### src/rtl/visualizer_frame_sequencer_pkg.sv
// Shared types for the visualizer frame sequencer.
// Defines FSM states, the rgb pixel type and the LED counter width helper.
package vis_seq_pkg;

  typedef enum logic [1:0] {
    IDLE,
    RUN,
    STREAM
  } seq_state_e;

  typedef logic [23:0] rgb_t;

  // Counter wide enough to hold 0..leds inclusive
  function automatic int cnt_w(input int leds);
    return $clog2(leds + 1);
  endfunction

endpackage

### src/rtl/visualizer_frame_sequencer_led_run_expander.sv
// led_run_expander: expands per-bin (rgb, count) runs into an LEDS-long pixel
// stream. Ports: i_load/i_active control, i_counts/i_rgb, px_* stream, o_end.
module led_run_expander
  import vis_seq_pkg::*;
#(
  parameter int LEDS    = 50,
  parameter int BIN_QTY = 12,
  localparam int CW     = $clog2(LEDS)
) (
  input  logic                          clk,
  input  logic                          rst,
  input  logic                          i_load,
  input  logic                          i_active,
  input  logic [BIN_QTY-1:0][CW-1:0]    i_counts,
  input  rgb_t [BIN_QTY-1:0]            i_rgb,
  output logic                          px_valid,
  input  logic                          px_ready,
  output rgb_t                          px_rgb,
  output logic                          px_last,
  output logic                          o_end
);

  localparam int RW = cnt_w(LEDS);
  localparam int BW = $clog2(BIN_QTY);
  localparam logic [RW-1:0] PLAST = RW'(LEDS - 1);
  localparam logic [BW-1:0] BLAST = BW'(BIN_QTY - 1);

  logic [BW-1:0] r_b;
  logic [RW-1:0] r_r;
  logic [RW-1:0] r_p;
  logic          w_bubble;
  logic          w_pad;
  logic          w_hs;

  // An empty bin before the last one costs one cycle to fetch the next count
  assign w_bubble = (r_r == '0) && (r_b != BLAST);
  assign w_pad    = (r_r == '0) && (r_b == BLAST);
  assign px_valid = i_active && !w_bubble;
  assign px_rgb   = (i_active && !w_pad) ? i_rgb[r_b] : '0;
  assign px_last  = i_active && (r_p == PLAST);
  assign w_hs     = px_valid && px_ready;
  assign o_end    = w_hs && px_last;

  always_ff @(posedge clk or negedge rst) begin
    if (!rst) begin
      r_b <= '0;
      r_r <= '0;
      r_p <= '0;
    end else if (i_load) begin
      r_b <= '0;
      r_r <= RW'(i_counts[0]);
      r_p <= '0;
    end else if (i_active) begin
      if (w_bubble) begin
        r_b <= r_b + BW'(1);
        r_r <= RW'(i_counts[r_b + BW'(1)]);
      end else if (w_hs) begin
        if (r_p != PLAST) r_p <= r_p + RW'(1);
        if (r_r != '0)    r_r <= r_r - RW'(1);
      end
    end
  end

endmodule

### src/rtl/visualizer_frame_sequencer.sv
// Frame sequencer: accepts a note frame, runs the visualizer, streams LEDs.
// Optional RUN watchdog enabled by defining VIS_SEQ_TIMEOUT_EN.
module visualizer_frame_sequencer
  import vis_seq_pkg::*;
#(
  parameter int W           = 6,
  parameter int D           = 10,
  parameter int LEDS        = 50,
  parameter int BIN_QTY     = 12,
  parameter int START_HOLD  = 2,
  parameter int TIMEOUT_CYC = 4096,
  localparam int NW         = W + D,
  localparam int CW         = $clog2(LEDS)
) (
  input  logic                        clk,
  input  logic                        rst,
  input  logic                        in_valid,
  output logic                        in_ready,
  input  logic [BIN_QTY-1:0][NW-1:0]  in_amplitudes,
  input  logic [BIN_QTY-1:0][NW-1:0]  in_positions,
  output logic [BIN_QTY-1:0][NW-1:0]  vis_amplitudes,
  output logic [BIN_QTY-1:0][NW-1:0]  vis_positions,
  output logic                        vis_start,
  input  logic                        vis_done,
  input  rgb_t [BIN_QTY-1:0]          vis_rgb,
  input  logic [BIN_QTY-1:0][CW-1:0]  vis_led_counts,
  output logic                        px_valid,
  input  logic                        px_ready,
  output rgb_t                        px_rgb,
  output logic                        px_last,
  output logic                        frame_done,
  output logic                        err_timeout
);

  localparam int HW = $clog2(START_HOLD + 2);
  localparam logic [HW-1:0] HMAX = HW'(START_HOLD);

  seq_state_e                  r_state;
  logic [HW-1:0]               r_hold;
  rgb_t [BIN_QTY-1:0]          r_rgb;
  logic [BIN_QTY-1:0][CW-1:0]  r_cnt;
  logic                        w_qual;
  logic                        w_end;
  logic [BIN_QTY-1:0][CW-1:0]  w_cnt;

  assign in_ready = (r_state == IDLE);
  assign w_qual   = (r_state == RUN) && vis_done && (r_hold == HMAX);
  // Expander loads bin 0 on the same edge the snapshot is taken
  assign w_cnt    = w_qual ? vis_led_counts : r_cnt;

`ifdef VIS_SEQ_TIMEOUT_EN
  localparam int TW = $clog2(TIMEOUT_CYC + 1);
  localparam logic [TW-1:0] TLAST = TW'(TIMEOUT_CYC - 1);
  logic [TW-1:0] r_tcnt;
`else
  assign err_timeout = 1'b0;
`endif

  always_ff @(posedge clk or negedge rst) begin
    if (!rst) begin
      r_state        <= IDLE;
      r_hold         <= '0;
      r_rgb          <= '0;
      r_cnt          <= '0;
      vis_amplitudes <= '0;
      vis_positions  <= '0;
      vis_start      <= 1'b0;
      frame_done     <= 1'b0;
`ifdef VIS_SEQ_TIMEOUT_EN
      r_tcnt         <= '0;
      err_timeout    <= 1'b0;
`endif
    end else begin
      frame_done <= 1'b0;
`ifdef VIS_SEQ_TIMEOUT_EN
      err_timeout <= 1'b0;
`endif
      unique case (r_state)
        IDLE: begin
          if (in_valid) begin
            vis_amplitudes <= in_amplitudes;
            vis_positions  <= in_positions;
            vis_start      <= 1'b1;
            r_hold         <= '0;
            r_state        <= RUN;
`ifdef VIS_SEQ_TIMEOUT_EN
            r_tcnt         <= '0;
`endif
          end
        end
        RUN: begin
          if (w_qual) begin
            r_rgb     <= vis_rgb;
            r_cnt     <= vis_led_counts;
            vis_start <= 1'b0;
            r_state   <= STREAM;
          end
`ifdef VIS_SEQ_TIMEOUT_EN
          else if (r_tcnt == TLAST) begin
            vis_start   <= 1'b0;
            err_timeout <= 1'b1;
            r_state     <= IDLE;
          end
`endif
          else begin
            if (r_hold != HMAX) r_hold <= r_hold + HW'(1);
`ifdef VIS_SEQ_TIMEOUT_EN
            r_tcnt <= r_tcnt + TW'(1);
`endif
          end
        end
        STREAM: begin
          if (w_end) begin
            frame_done <= 1'b1;
            r_state    <= IDLE;
          end
        end
        default: r_state <= IDLE;
      endcase
    end
  end

  led_run_expander #(
    .LEDS    (LEDS),
    .BIN_QTY (BIN_QTY)
  ) u_exp (
    .clk      (clk),
    .rst      (rst),
    .i_load   (w_qual),
    .i_active (r_state == STREAM),
    .i_counts (w_cnt),
    .i_rgb    (r_rgb),
    .px_valid (px_valid),
    .px_ready (px_ready),
    .px_rgb   (px_rgb),
    .px_last  (px_last),
    .o_end    (w_end)
  );

endmodule

### config.mk
export PLATFORM = asap7
export DESIGN_NAME = visualizer_frame_sequencer
export DESIGN_NICKNAME = d
export VERILOG_FILES = /design/src/rtl/visualizer_frame_sequencer_pkg.sv /design/src/rtl/visualizer_frame_sequencer_led_run_expander.sv /design/src/rtl/visualizer_frame_sequencer.sv
export SDC_FILE = /design/constraint.sdc
export NUM_CORES = 1
export LEC_CHECK = 0
export ABC_CLOCK_PERIOD_IN_PS = 740
export BUFFER_PORTS_ARGS = -buffer_cell BUFx2_ASAP7_75t_R
export CORE_AREA = 1 1 38.9 39.1
export CORNER = BC
export CTS_BUF_LIST = BUFx8_ASAP7_75t_R
export CTS_CLUSTER_DIAMETER = 30
export DETAILED_ROUTE_END_ITERATION = 10
export DIE_AREA = 0 0 39.9 40.1
export GPL_TIMING_DRIVEN = 0
export PLACE_DENSITY = 0.7
export SLEW_MARGIN = 20
export SYNTH_ARGS = -nofsm -noshare
export SYNTH_HDL_FRONTEND = slang
export SYNTH_SLANG_ARGS = --single-unit
### constraint.sdc
# times in ps, capacitances in fF
create_clock -name clk -period 740 [get_ports clk]
set_clock_uncertainty 15 [all_clocks]
set_input_delay 74 -clock clk [delete_from_list [all_inputs] [get_ports clk]]
set_output_delay 74 -clock clk [all_outputs]
set_load 2 [all_outputs]
==> summary.txt, run 1 <==
drt pass-1 iters: 4
final net count: 7146
most area-consuming cells after synthesis: DFFASRHQNx1 55%, AO21x1 14%, AND2x2 8.9%, NOR2x1 6.0%, INVx1 4.2%
commonest non-fill, non-tap cell in the layout: BUFx2
CTS Buffer Depth: 3
vias in the first global route: 42000
row cnt: 140
Setup TNS: 0 ps
register area share after synthesis: 0.554
dominant synthesized flop cell: DFFASRHQNx1
total power: 7.76 mW
fraction of layout cells with a size suffix above 1: 0.463
core area: 1430 um2
H-Tree Level Count: 3
ys async rst share: 1.00
routed vias/inst: 7.10
total grt overflow: 0
cts bufs inserted: 91
post-CTS sizing: 0
CP endpoint kind: primary output
Final ANT Viol Nets: 0
RSZ-0062 raised after global routing: false
CP most frequent cell: BUFx2
cell taking the most area after synthesis: DFFASRHQNx1
Yosys top cell area share: 0.554
Synth Warn #: 1
fill count: 7090
die width: 39.9 um
critical-path maximum fanout: 10
PD cells: 10600 nW/um2
M3 WL: 10200 um
CP arrival: 384 ps
status: complete, no violations
WL M4: 4140 um
Setup Crit Path Kind: register to primary output
gpl congestion: 0.637
Slew @ Worst Pin: 265 ps
vias post-DR: 48400
Req. time, crit path: 651 ps
slowest stage cell, crit path: NAND2x1
maximum capacitance violations: 0
DRC: 0
Syn Area/Cell: 0.145 um2
root buf cell: BUFx8
crit start category: register
clk sinks: 766
clock transition at the registers of the reported paths: 12 ps
Ports: 1163
CP max stage delay: 56 ps
Final Hold Slack: 7.03 ps
largest net degree at the start of global routing: 98
TritonCTS clock tree: done
Syn Inst Count: 3612
Port-buffer cells: 1161
total track usage: 0.159
Ant. Diodes: 0
detailed placement HPWL: 17600 um
Die Y: 40.1 um
Cell Area, Synth: 524 um2
final setup fails: 0
Worst VDD drop: 6.29 mV
M2 wire length: 5980 um
Skew-Pair Late Insertion Delay: 76 ps
post-layout util: 0.513
Final Max Slew Viols: 0
Yosys reg bits: 766
postcts setup bufs: 0
crit-path leading delay family: simple AND/OR/NAND/NOR gates
CP cell instances: BUFx6f, INVx1, NAND2x1, BUFx2, NOR2x1, OR4x1, AO32x1, AND2x2, BUFx2
Iter 0 DRT Violations: 1059
f_max: 2110 MHz
crit share post-route: 0.639
Hold-fix buffers, CTS: 756
Final Hold Viols: 0
CP Buf/Inv Count: 4
HP Class: input pin to register
minimum clock period: 473 ps
leakage power: 359 nW
full die area: 1600 um2
most frequent cells in the layout: 2138 x BUFx2, 827 x AO21x1, 766 x DFFASRHQNx1, 766 x TIEHIx1, 534 x AND2x2
Worst slew margin: 0.173
Initial Util: 0.366
Area growth syn-to-layout: 40.0%
DR WL/cell: 3.22 um
drt total wl: 22000 um
wire length of the first global-routing pass: 29900 um
Distinct cells, synth: 39
[report_power, final]
| part | switching (mW) | internal [mW] | leakage, nW |
|---|---|---|---|
| clock network | 0.608 | 0.721 | 19.2 |
| registers | 0.389 | 2.65 | 88.0 |
| logic | 1.75 | 1.64 | 251 |
[synthesized netlist by cell type (2+ instances only)]
cell type and count:
OR4x1 21, AOI22x1 3, AOI221x1 2, XNOR2x2 5, AO221x1 10, BUFx4f 5, BUFx6f 5, OR2x2 11
NAND2x1 77, NOR2x1 360, OA211x2 96, AND3x1 15, OR5x1 2, BUFx3 6, OA21x2 17, BUFx2 221
AO32x1 20, OA22x2 23, AOI21x1 6, OR3x1 25, AO21x1 827, AOI211x1 9, INVx1 499, AO22x1 7
OAI21x1 21, OAI22x1 5, DFFASRHQNx1 766, AND4x1 4, AND2x2 534
[tightest hold or removal path: stages]
cell and delay [ps]:
BUFx2 11, AND2x2 14, AO21x1 12
[metrics by stage]
stage,cells,area (um2),worst slack [ps]
finish,6821,734,267
global route,6821,734,260
CTS,6820,734,268
detailed placement,5898,655,357
global placement,5889,652,-434
floorplan,4377,558,427
[worst paths after layout]
check,startpoint,endpoint,slack [ps],cells after the start
max,u_exp.r_b[0],px_rgb[1],267,9
min,vis_rgb[272],r_rgb[272],7,3
max reg2reg,r_state[0],r_cnt[14],424,9
min reg2reg,r_cnt[0],r_cnt[0],23,1
max in group asynchronous,rst,vis_amplitudes[187],420,6
min in group asynchronous,rst,r_rgb[180],12,3
[registers in the layout (all words and copies together), names as in the netlist, 2 cells and up]
signal and flops:
r_cnt 72, r_hold 2, r_rgb 288, r_state 2
u_exp.r_b 4, u_exp.r_p 6, u_exp.r_r 6, vis_amplitudes 192
vis_positions 192
[kinds of logic after synthesis]
logic type	Yosys count	share of synthesized area
compound gates	1049	0.191
buf+inv	737	0.0760
xor+xnor	5	0.00153
other cells	2	0.000167
flops	766	0.554
simple gates	1053	0.177
[per-layer routing]
metal	GRT usage	vias to the layer above	part of all wire
M7	0	-	0
M6	0	2	0.0010
M5	0.0676	28	0.073
M4	0.0909	1010	0.19
M3	0.317	5216	0.47
M2	0.310	25800	0.27
M1	-	16300	-
[area by class of cell]
class	instances	area [um2]	share of cell area
tie	767	33.5	0.0457
tap	351	10.2	0.0139
multi-input combinational	2107	194	0.264
buffer	237	17.9	0.0245
timing repair buffer	1927	143	0.195
inverter	500	21.9	0.0298
sequential	766	290	0.396
clock inverter	51	3.21	0.00437
clock buffer	115	20.1	0.0274
Power figures use the tool's default switching activity.
==> run 2: changes to the inputs <==
- ABC_CLOCK_PERIOD_IN_PS: 740 -> 450
- clock period: 740 -> 450 ps (I/O delays scaled with it)
==> run 2 against run 1 <==
Non-clock buffer count rose by 1606. Combinational power rose by 99%. Worst setup slack got worse by 250 ps. Wire length rose by 15%. Cell count rose by 24%. Largest cell class unchanged. Clock power rose by 65%. Core utilization rose by 8.2 points. Die area did not move. Flip-flop and latch count did not move. Critical path type unchanged.
==> summary.txt, run 2 (same netlist as run 1, synthesis figures left out) <==
status: complete, no violations (unchanged)
crit share post-route: 0.959
detailed placement HPWL: 17600 um (unchanged)
die width: 39.9 um (unchanged)
crit start category: register (unchanged)
Skew-Pair Late Insertion Delay: 78 ps (was 76 ps)
Final Hold Viols: 0 (unchanged)
leakage power: 435 nW (was 359 nW)
Gate power share: 0.482 (was 0.437)
Area growth syn-to-layout: 62.4% (was 40.0%)
M3 WL: 12100 um (was 10200 um)
Hold EP: r_cnt[49] (was r_rgb[272])
Req. time, crit path: 390 ps (was 651 ps)
sequential share of power: 0.360 (was 0.391)
DRC: 0 (unchanged)
Final Hold Slack: 2.31 ps (was 7.03 ps)
Net Sw Frac: 0.356 (was 0.354)
Final Max Slew Viols: 0 (unchanged)
FF-to-FF End: r_cnt[8] (was r_cnt[14])
biggest regs: r_rgb x288, vis_amplitudes x192, vis_positions x192 (unchanged)
Initial Util: 0.366 (unchanged)
Die Y: 40.1 um (unchanged)
clk sinks: 766 (unchanged)
TritonCTS clock tree: done (unchanged)
DR WL/cell: 3.00 um (was 3.22 um)
root buf cell: BUFx8 (unchanged)
DR top layer: M7
gpl congestion: 0.637 (unchanged)
fill count: 6116 (was 7090)
Setup TNS: 0 ps (unchanged)
Iter 0 DRT Violations: 1409 (was 1059)
WL M4: 4780 um (was 4140 um)
H-Tree Level Count: 3 (unchanged)
most frequent cells in the layout: 3744 x BUFx2, 827 x AO21x1, 766 x DFFASRHQNx1, 766 x TIEHIx1, 534 x AND2x2 (was 2138 x BUFx2, 827 x AO21x1, 766 x DFFASRHQNx1, 766 x TIEHIx1, 534 x AND2x2)
row cnt: 140 (unchanged)
commonest non-fill, non-tap cell in the layout: BUFx2 (unchanged)
RSZ-0062 raised after global routing: false (unchanged)
Top reg by flops: r_rgb (unchanged)
full die area: 1600 um2 (unchanged)
maximum capacitance violations: 0 (unchanged)
Placed Cells: 5898 (unchanged)
routed vias/inst: 6.96 (was 7.10)
minimum clock period: 431 ps
HP Class: input pin to register (unchanged)
max FFs per register: 288 (unchanged)
total track usage: 0.163 (was 0.159)
Final ANT Viol Nets: 0 (unchanged)
vias post-DR: 58700 (was 48400)
worst reg2reg startpoint: r_state[0] (unchanged)
Ports: 1163 (unchanged)
cells on worst reg2reg path: 10 (was 9)
drt pass-1 iters: 7 (was 4)
Setup Crit Path Kind: register to primary output (unchanged)
PD cells: 16400 nW/um2 (was 10600 nW/um2)
Worst Hold Launch: vis_led_counts[49] (was vis_rgb[272])
total grt overflow: 0 (unchanged)
Port-buffer cells: 1161 (unchanged)
drt total wl: 25300 um (was 22000 um)
core area: 1430 um2 (unchanged)
CP endpoint kind: primary output (unchanged)
M2 wire length: 6320 um (was 5980 um)
clock transition at the registers of the reported paths: 13 ps (was 12 ps)
final net count: 8752 (was 7146)
final setup fails: 0 (unchanged)
Ant. Diodes: 0 (unchanged)
wire length of the first global-routing pass: 30900 um (was 29900 um)
Cell Int Power: 8.99 mW (was 5.01 mW)
vias in the first global route: 44400 (was 42000)
Worst Hold Depth: 5 (was 3)
largest net degree at the start of global routing: 98 (unchanged)
CP arrival: 371 ps (was 384 ps)
Psw: 4.97 mW (was 2.75 mW)
post-layout util: 0.595 (was 0.513)
setup slack, reg-to-reg: 120 ps (was 424 ps)
cts bufs inserted: 91 (unchanged)
Final Instance Count excl. Fillers: 8427 (was 6821)
CTS Buffer Depth: 3 (unchanged)
Worst VDD drop: 11.6 mV (was 6.29 mV)
clock group share of total power: 0.158 (was 0.171)
Slew @ Worst Pin: 275 ps (was 265 ps)
fraction of layout cells with a size suffix above 1: 0.570 (was 0.463)
f_max: 2320 MHz
critical-path maximum fanout: 10 (unchanged)
Worst slew margin: 0.140 (was 0.173)
[run 2: cell count changes in the layout (fill, tap and decap cells not counted)]
cell     previous run  this run
NAND2x2             1         2
NAND2x1            77        76
BUFx2            2138      3744
[run 2: cell type report]
cell class	instances	area, um2	share of cell area
Buffer	237	17.9	0.0211
Clock buffer	115	20.1	0.0236
Clock inverter	51	3.21	0.00377
Inverter	500	21.9	0.0257
Multi-Input combinational cell	2107	194	0.228
Sequential cell	766	290	0.341
Tap cell	351	10.2	0.0120
Tie cell	767	33.5	0.0394
Timing Repair Buffer	3533	260	0.305
[run 2: worst max-delay path by stage]
| stage | slack (ps) | start | depth (start not counted) | endpoint |
|---|---|---|---|---|
| 3_5_place_dp | 96 | u_exp.r_b[0] | 9 | px_rgb[1] |
| 2_1_floorplan | 166 | u_exp.r_b[0] | 8 | px_rgb[0] |
| 6_report | 19 | u_exp.r_b[1] | 9 | px_rgb[16] |
| 4_1_cts | 7 | u_exp.r_b[0] | 9 | px_rgb[1] |
| 5_1_grt | 13 | u_exp.r_b[1] | 9 | px_rgb[16] |
| 3_3_place_gp | -695 | rst | 1 | vis_positions[60] |
[run 2: timing repair]
item                                    CTS  global route
setup endpoints to repair                 0             1
endpoints found under the hold margin  1024           548
hold buffers                           1216          1147
gates resized for setup                   0             1
setup buffers                             0             0
[run 2: routing by layer]
layer,GRT usage,vias to the layer above
M7,0,-
M6,0,8
M5,0.0713,60
M4,0.0999,1334
M3,0.329,7349
M2,0.308,30400
M1,-,19500
[run 2: through the flow]
stage | worst slack (ps) | power [mW] | cell area [um2]
4_1_cts | 7.03 | 13.3 | 767
6_report | 18.6 | 14.0 | 851
3_3_place_gp | -695 | 10.4 | 652
2_1_floorplan | 166 | 8.67 | 558
3_5_place_dp | 95.5 | 10.4 | 655
5_1_grt | 12.6 | 14.2 | 851
[run 2: power groups by stage]
stage / clock network (mW) / registers (mW) / logic [mW]
4_1_cts: 2.18 / 4.98 / 6.17
3_3_place_gp: 0 / 5.15 / 5.29
3_5_place_dp: 0 / 5.03 / 5.34
6_report: 2.20 / 5.03 / 6.73
2_1_floorplan: 0 / 4.95 / 3.72
5_1_grt: 2.28 / 5.06 / 6.88
[run 2: worst max-delay path, cell delays in order (launching register included)]
cell	delay, ps
DFFASRHQNx1	43
BUFx6f	19
BUFx2	34
BUFx2	40
BUFx2	36
OA211x2	29
AO21x1	20
AO32x1	26
AND2x2	17
BUFx2	16
==> run 3: changes to the inputs <==
- CORE_AREA: 1 1 38.9 39.1 -> 1 1 39.1 39.3
- DIE_AREA: 0 0 39.9 40.1 -> 0 0 40.1 40.3
- PLACE_DENSITY: 0.7 -> 0.69
- RECOVER_POWER: default -> 100
==> run 3 against run 2 <==
The flow now finishes with violations (max-capacitance violations, max-slew violations, negative setup slack). Cell count fell by 0.30%. Sequential share of layout area grew 0.16 points. Combinational power hardly changed. Final area decreased by 0.46%. Critical path depth fell by 2. Maximum frequency decreased by 5.5%. Hold slack better by 1.1 ps. Flip-flop and latch count is the same. Via count is 0.56% lower. First-iteration DRC count fell by 1.4%. Largest cell class unchanged. Largest power group unchanged.
==> summary.txt, run 3 (same netlist as run 1, synthesis figures left out) <==
PD cells: 16500 nW/um2 (was 16400 nW/um2)
Die Y: 40.3 um (was 40.1 um)
gpl congestion: 0.639 (was 0.637)
cts bufs inserted: 92 (was 91)
wire length of the first global-routing pass: 31100 um (was 30900 um)
full die area: 1620 um2 (was 1600 um2)
crit share post-route: 1.01 (was 0.959)
Top reg by flops: r_rgb (unchanged)
detailed placement HPWL: 17800 um (was 17600 um)
Worst VDD drop: 10.4 mV (was 11.6 mV)
slowest stage cell, crit path: BUFx2 (was DFFASRHQNx1)
Req. time, crit path: 534 ps (was 390 ps)
Ports: 1163 (unchanged)
f_max: 2190 MHz (was 2320 MHz)
CP endpoint kind: async pin (was primary output)
row cnt: 141 (was 140)
M2 wire length: 6340 um (was 6320 um)
Final Max Slew Viols: 311 (was 0)
Skew-Pair Late Insertion Delay: 77 ps (was 78 ps)
final setup fails: 23 (was 0)
Initial Util: 0.362 (was 0.366)
violations in the final reports: max-capacitance violations, max-slew violations, negative setup slack
final net count: 8730 (was 8752)
vias in the first global route: 44900 (was 44400)
Iter 0 DRT Violations: 1389 (was 1409)
CP Buf/Inv Count: 7 (was 5)
WL M4: 4830 um (was 4780 um)
Setup Crit Path Kind: input pin to async pin (was register to primary output)
CP most frequent cell: BUFx2 (unchanged)
fill count: 6333 (was 6116)
routed vias/inst: 6.94 (was 6.96)
postcts setup bufs: 0 (unchanged)
leakage power: 431 nW (was 435 nW)
Area growth syn-to-layout: 61.6% (was 62.4%)
design area: 847 um2 (was 851 um2)
CP max stage delay: 91 ps (was 43 ps)
Worst slew margin: -0.338 (was 0.140)
drt total wl: 25500 um (was 25300 um)
Final Hold Viols: 0 (unchanged)
setup slack, reg-to-reg: 97 ps (was 120 ps)
critical-path maximum fanout: 91 (was 10)
max FFs per register: 288 (unchanged)
die width: 40.1 um (was 39.9 um)
Final ANT Viol Nets: 0 (unchanged)
most frequent cells in the layout: 3738 x BUFx2, 827 x AO21x1, 766 x DFFASRHQNx1, 766 x TIEHIx1, 534 x AND2x2 (was 3744 x BUFx2, 827 x AO21x1, 766 x DFFASRHQNx1, 766 x TIEHIx1, 534 x AND2x2)
drt pass-1 iters: 4 (was 7)
fraction of layout cells with a size suffix above 1: 0.569 (was 0.570)
H-Tree Level Count: 3 (unchanged)
maximum capacitance violations: 1 (was 0)
CTS Buffer Depth: 3 (unchanged)
CP arrival: 541 ps (was 371 ps)
core area: 1450 um2 (was 1430 um2)
status: finished, violations left (was complete, no violations)
M3 WL: 12100 um (about the same)
total grt overflow: 0 (unchanged)
total power: 14.0 mW (about the same)
fin worst setup slack: -6.50 ps (was 18.6 ps)
clock transition at the registers of the reported paths: 12 ps (was 13 ps)
largest net degree at the start of global routing: 101 (was 98)
total track usage: 0.164 (was 0.163)
crit-path leading delay family: buffers and inverters (unchanged)
DP Area: 656 um2 (was 655 um2)
CP cell instances: BUFx2, BUFx2, BUFx4, BUFx2, BUFx2, BUFx2, BUFx16f (was BUFx6f, BUFx2, BUFx2, BUFx2, OA211x2, AO21x1, AO32x1, AND2x2, BUFx2)
minimum clock period: 456 ps (was 431 ps)
commonest non-fill, non-tap cell in the layout: BUFx2 (unchanged)
crit start category: input pin (was register)
Ant. Diodes: 0 (unchanged)
HP Class: input pin to register (unchanged)
Slew @ Worst Pin: 428 ps (was 275 ps)
TritonCTS clock tree: done (unchanged)
biggest regs: r_rgb x288, vis_amplitudes x192, vis_positions x192 (unchanged)
DRC: 0 (unchanged)
DR WL/cell: 3.03 um (was 3.00 um)
Setup TNS: -80.9 ps (was 0 ps)
root buf cell: BUFx8 (unchanged)
RSZ-0062 raised after global routing: false (unchanged)
clk sinks: 766 (unchanged)
vias post-DR: 58300 (was 58700)
Port-buffer cells: 1161 (unchanged)
[run 3: cell types whose count changed in the layout (fill, tap and decap cells not counted), sizes merged]
cell,before,now
INV,550,544
BUF,3885,3865
CKINVDC,1,0
[run 3: worst paths after layout]
path / start / to / cells after the start
worst min-delay path: vis_rgb[4] / r_rgb[4] / 5
min in group asynchronous: rst / vis_positions[41] / 5
max in group clk: u_exp.r_b[1] / px_rgb[22] / 9
worst min register to register: r_cnt[3] / r_cnt[3] / 1
worst max register to register: r_state[0] / r_rgb[189] / 10
worst max-delay path: rst / vis_amplitudes[76] / 7
[run 3: per-layer routing]
metal | up-vias | track usage
M5 | 56 | 0.0665
M3 | 7264 | 0.333
M6 | 4 | 0
M2 | 30200 | 0.314
M1 | 19500 | -
M4 | 1290 | 0.0958
M7 | - | 0.000685
[run 3: worst register-to-register path: stages, from the launching register on]
cell and delay, ps:
DFFASRHQNx1 38, BUFx2 22, INVx1 13, AND5x1 36
BUFx2 29, BUFx2 32, BUFx2 40, BUFx2 39
BUFx2 38, AO21x1 23, BUFx2 15
[run 3: timing repair]
item,in CTS,in global routing
hold buffers,1213,1126
endpoints found under the setup margin,0,2
endpoints found under the hold margin,859,546
resized for setup,0,1
[run 3: layout make-up]
| type | count | area (um2) | area share |
|---|---|---|---|
| clock buffer | 118 | 20.6 | 0.0244 |
| clock inverter | 44 | 2.49 | 0.00294 |
| multi-input combinational | 2107 | 194 | 0.229 |
| tap | 353 | 10.3 | 0.0121 |
| sequential | 766 | 290 | 0.343 |
| tie | 767 | 33.5 | 0.0396 |
| timing repair buffer | 3510 | 257 | 0.303 |
| buffer | 237 | 17.4 | 0.0205 |
| inverter | 500 | 21.9 | 0.0258 |
[run 3: metrics by stage]
stage | std cells | hold slack (ps) | setup WS [ps] | utilization
after floorplan | 4377 | 13.1 | 166 | -
after global placement | 5891 | 22.2 | -669 | 0.450
after detailed placement | 5900 | 22.9 | 94.2 | 0.452
after CTS | 7275 | -30.6 | 5.54 | 0.529
after global routing | 8402 | -1.31 | 9.36 | 0.585
final | 8402 | 3.44 | -6.50 | 0.585
[run 3: power breakdown]
| part | leakage, nW | internal, mW | total (mW) | switching (mW) |
|---|---|---|---|---|
| Sequential | 88.0 | 4.36 | 5.03 | 0.676 |
| Combinational | 324 | 3.43 | 6.71 | 3.28 |
| Clock | 19.3 | 1.21 | 2.22 | 1.01 |
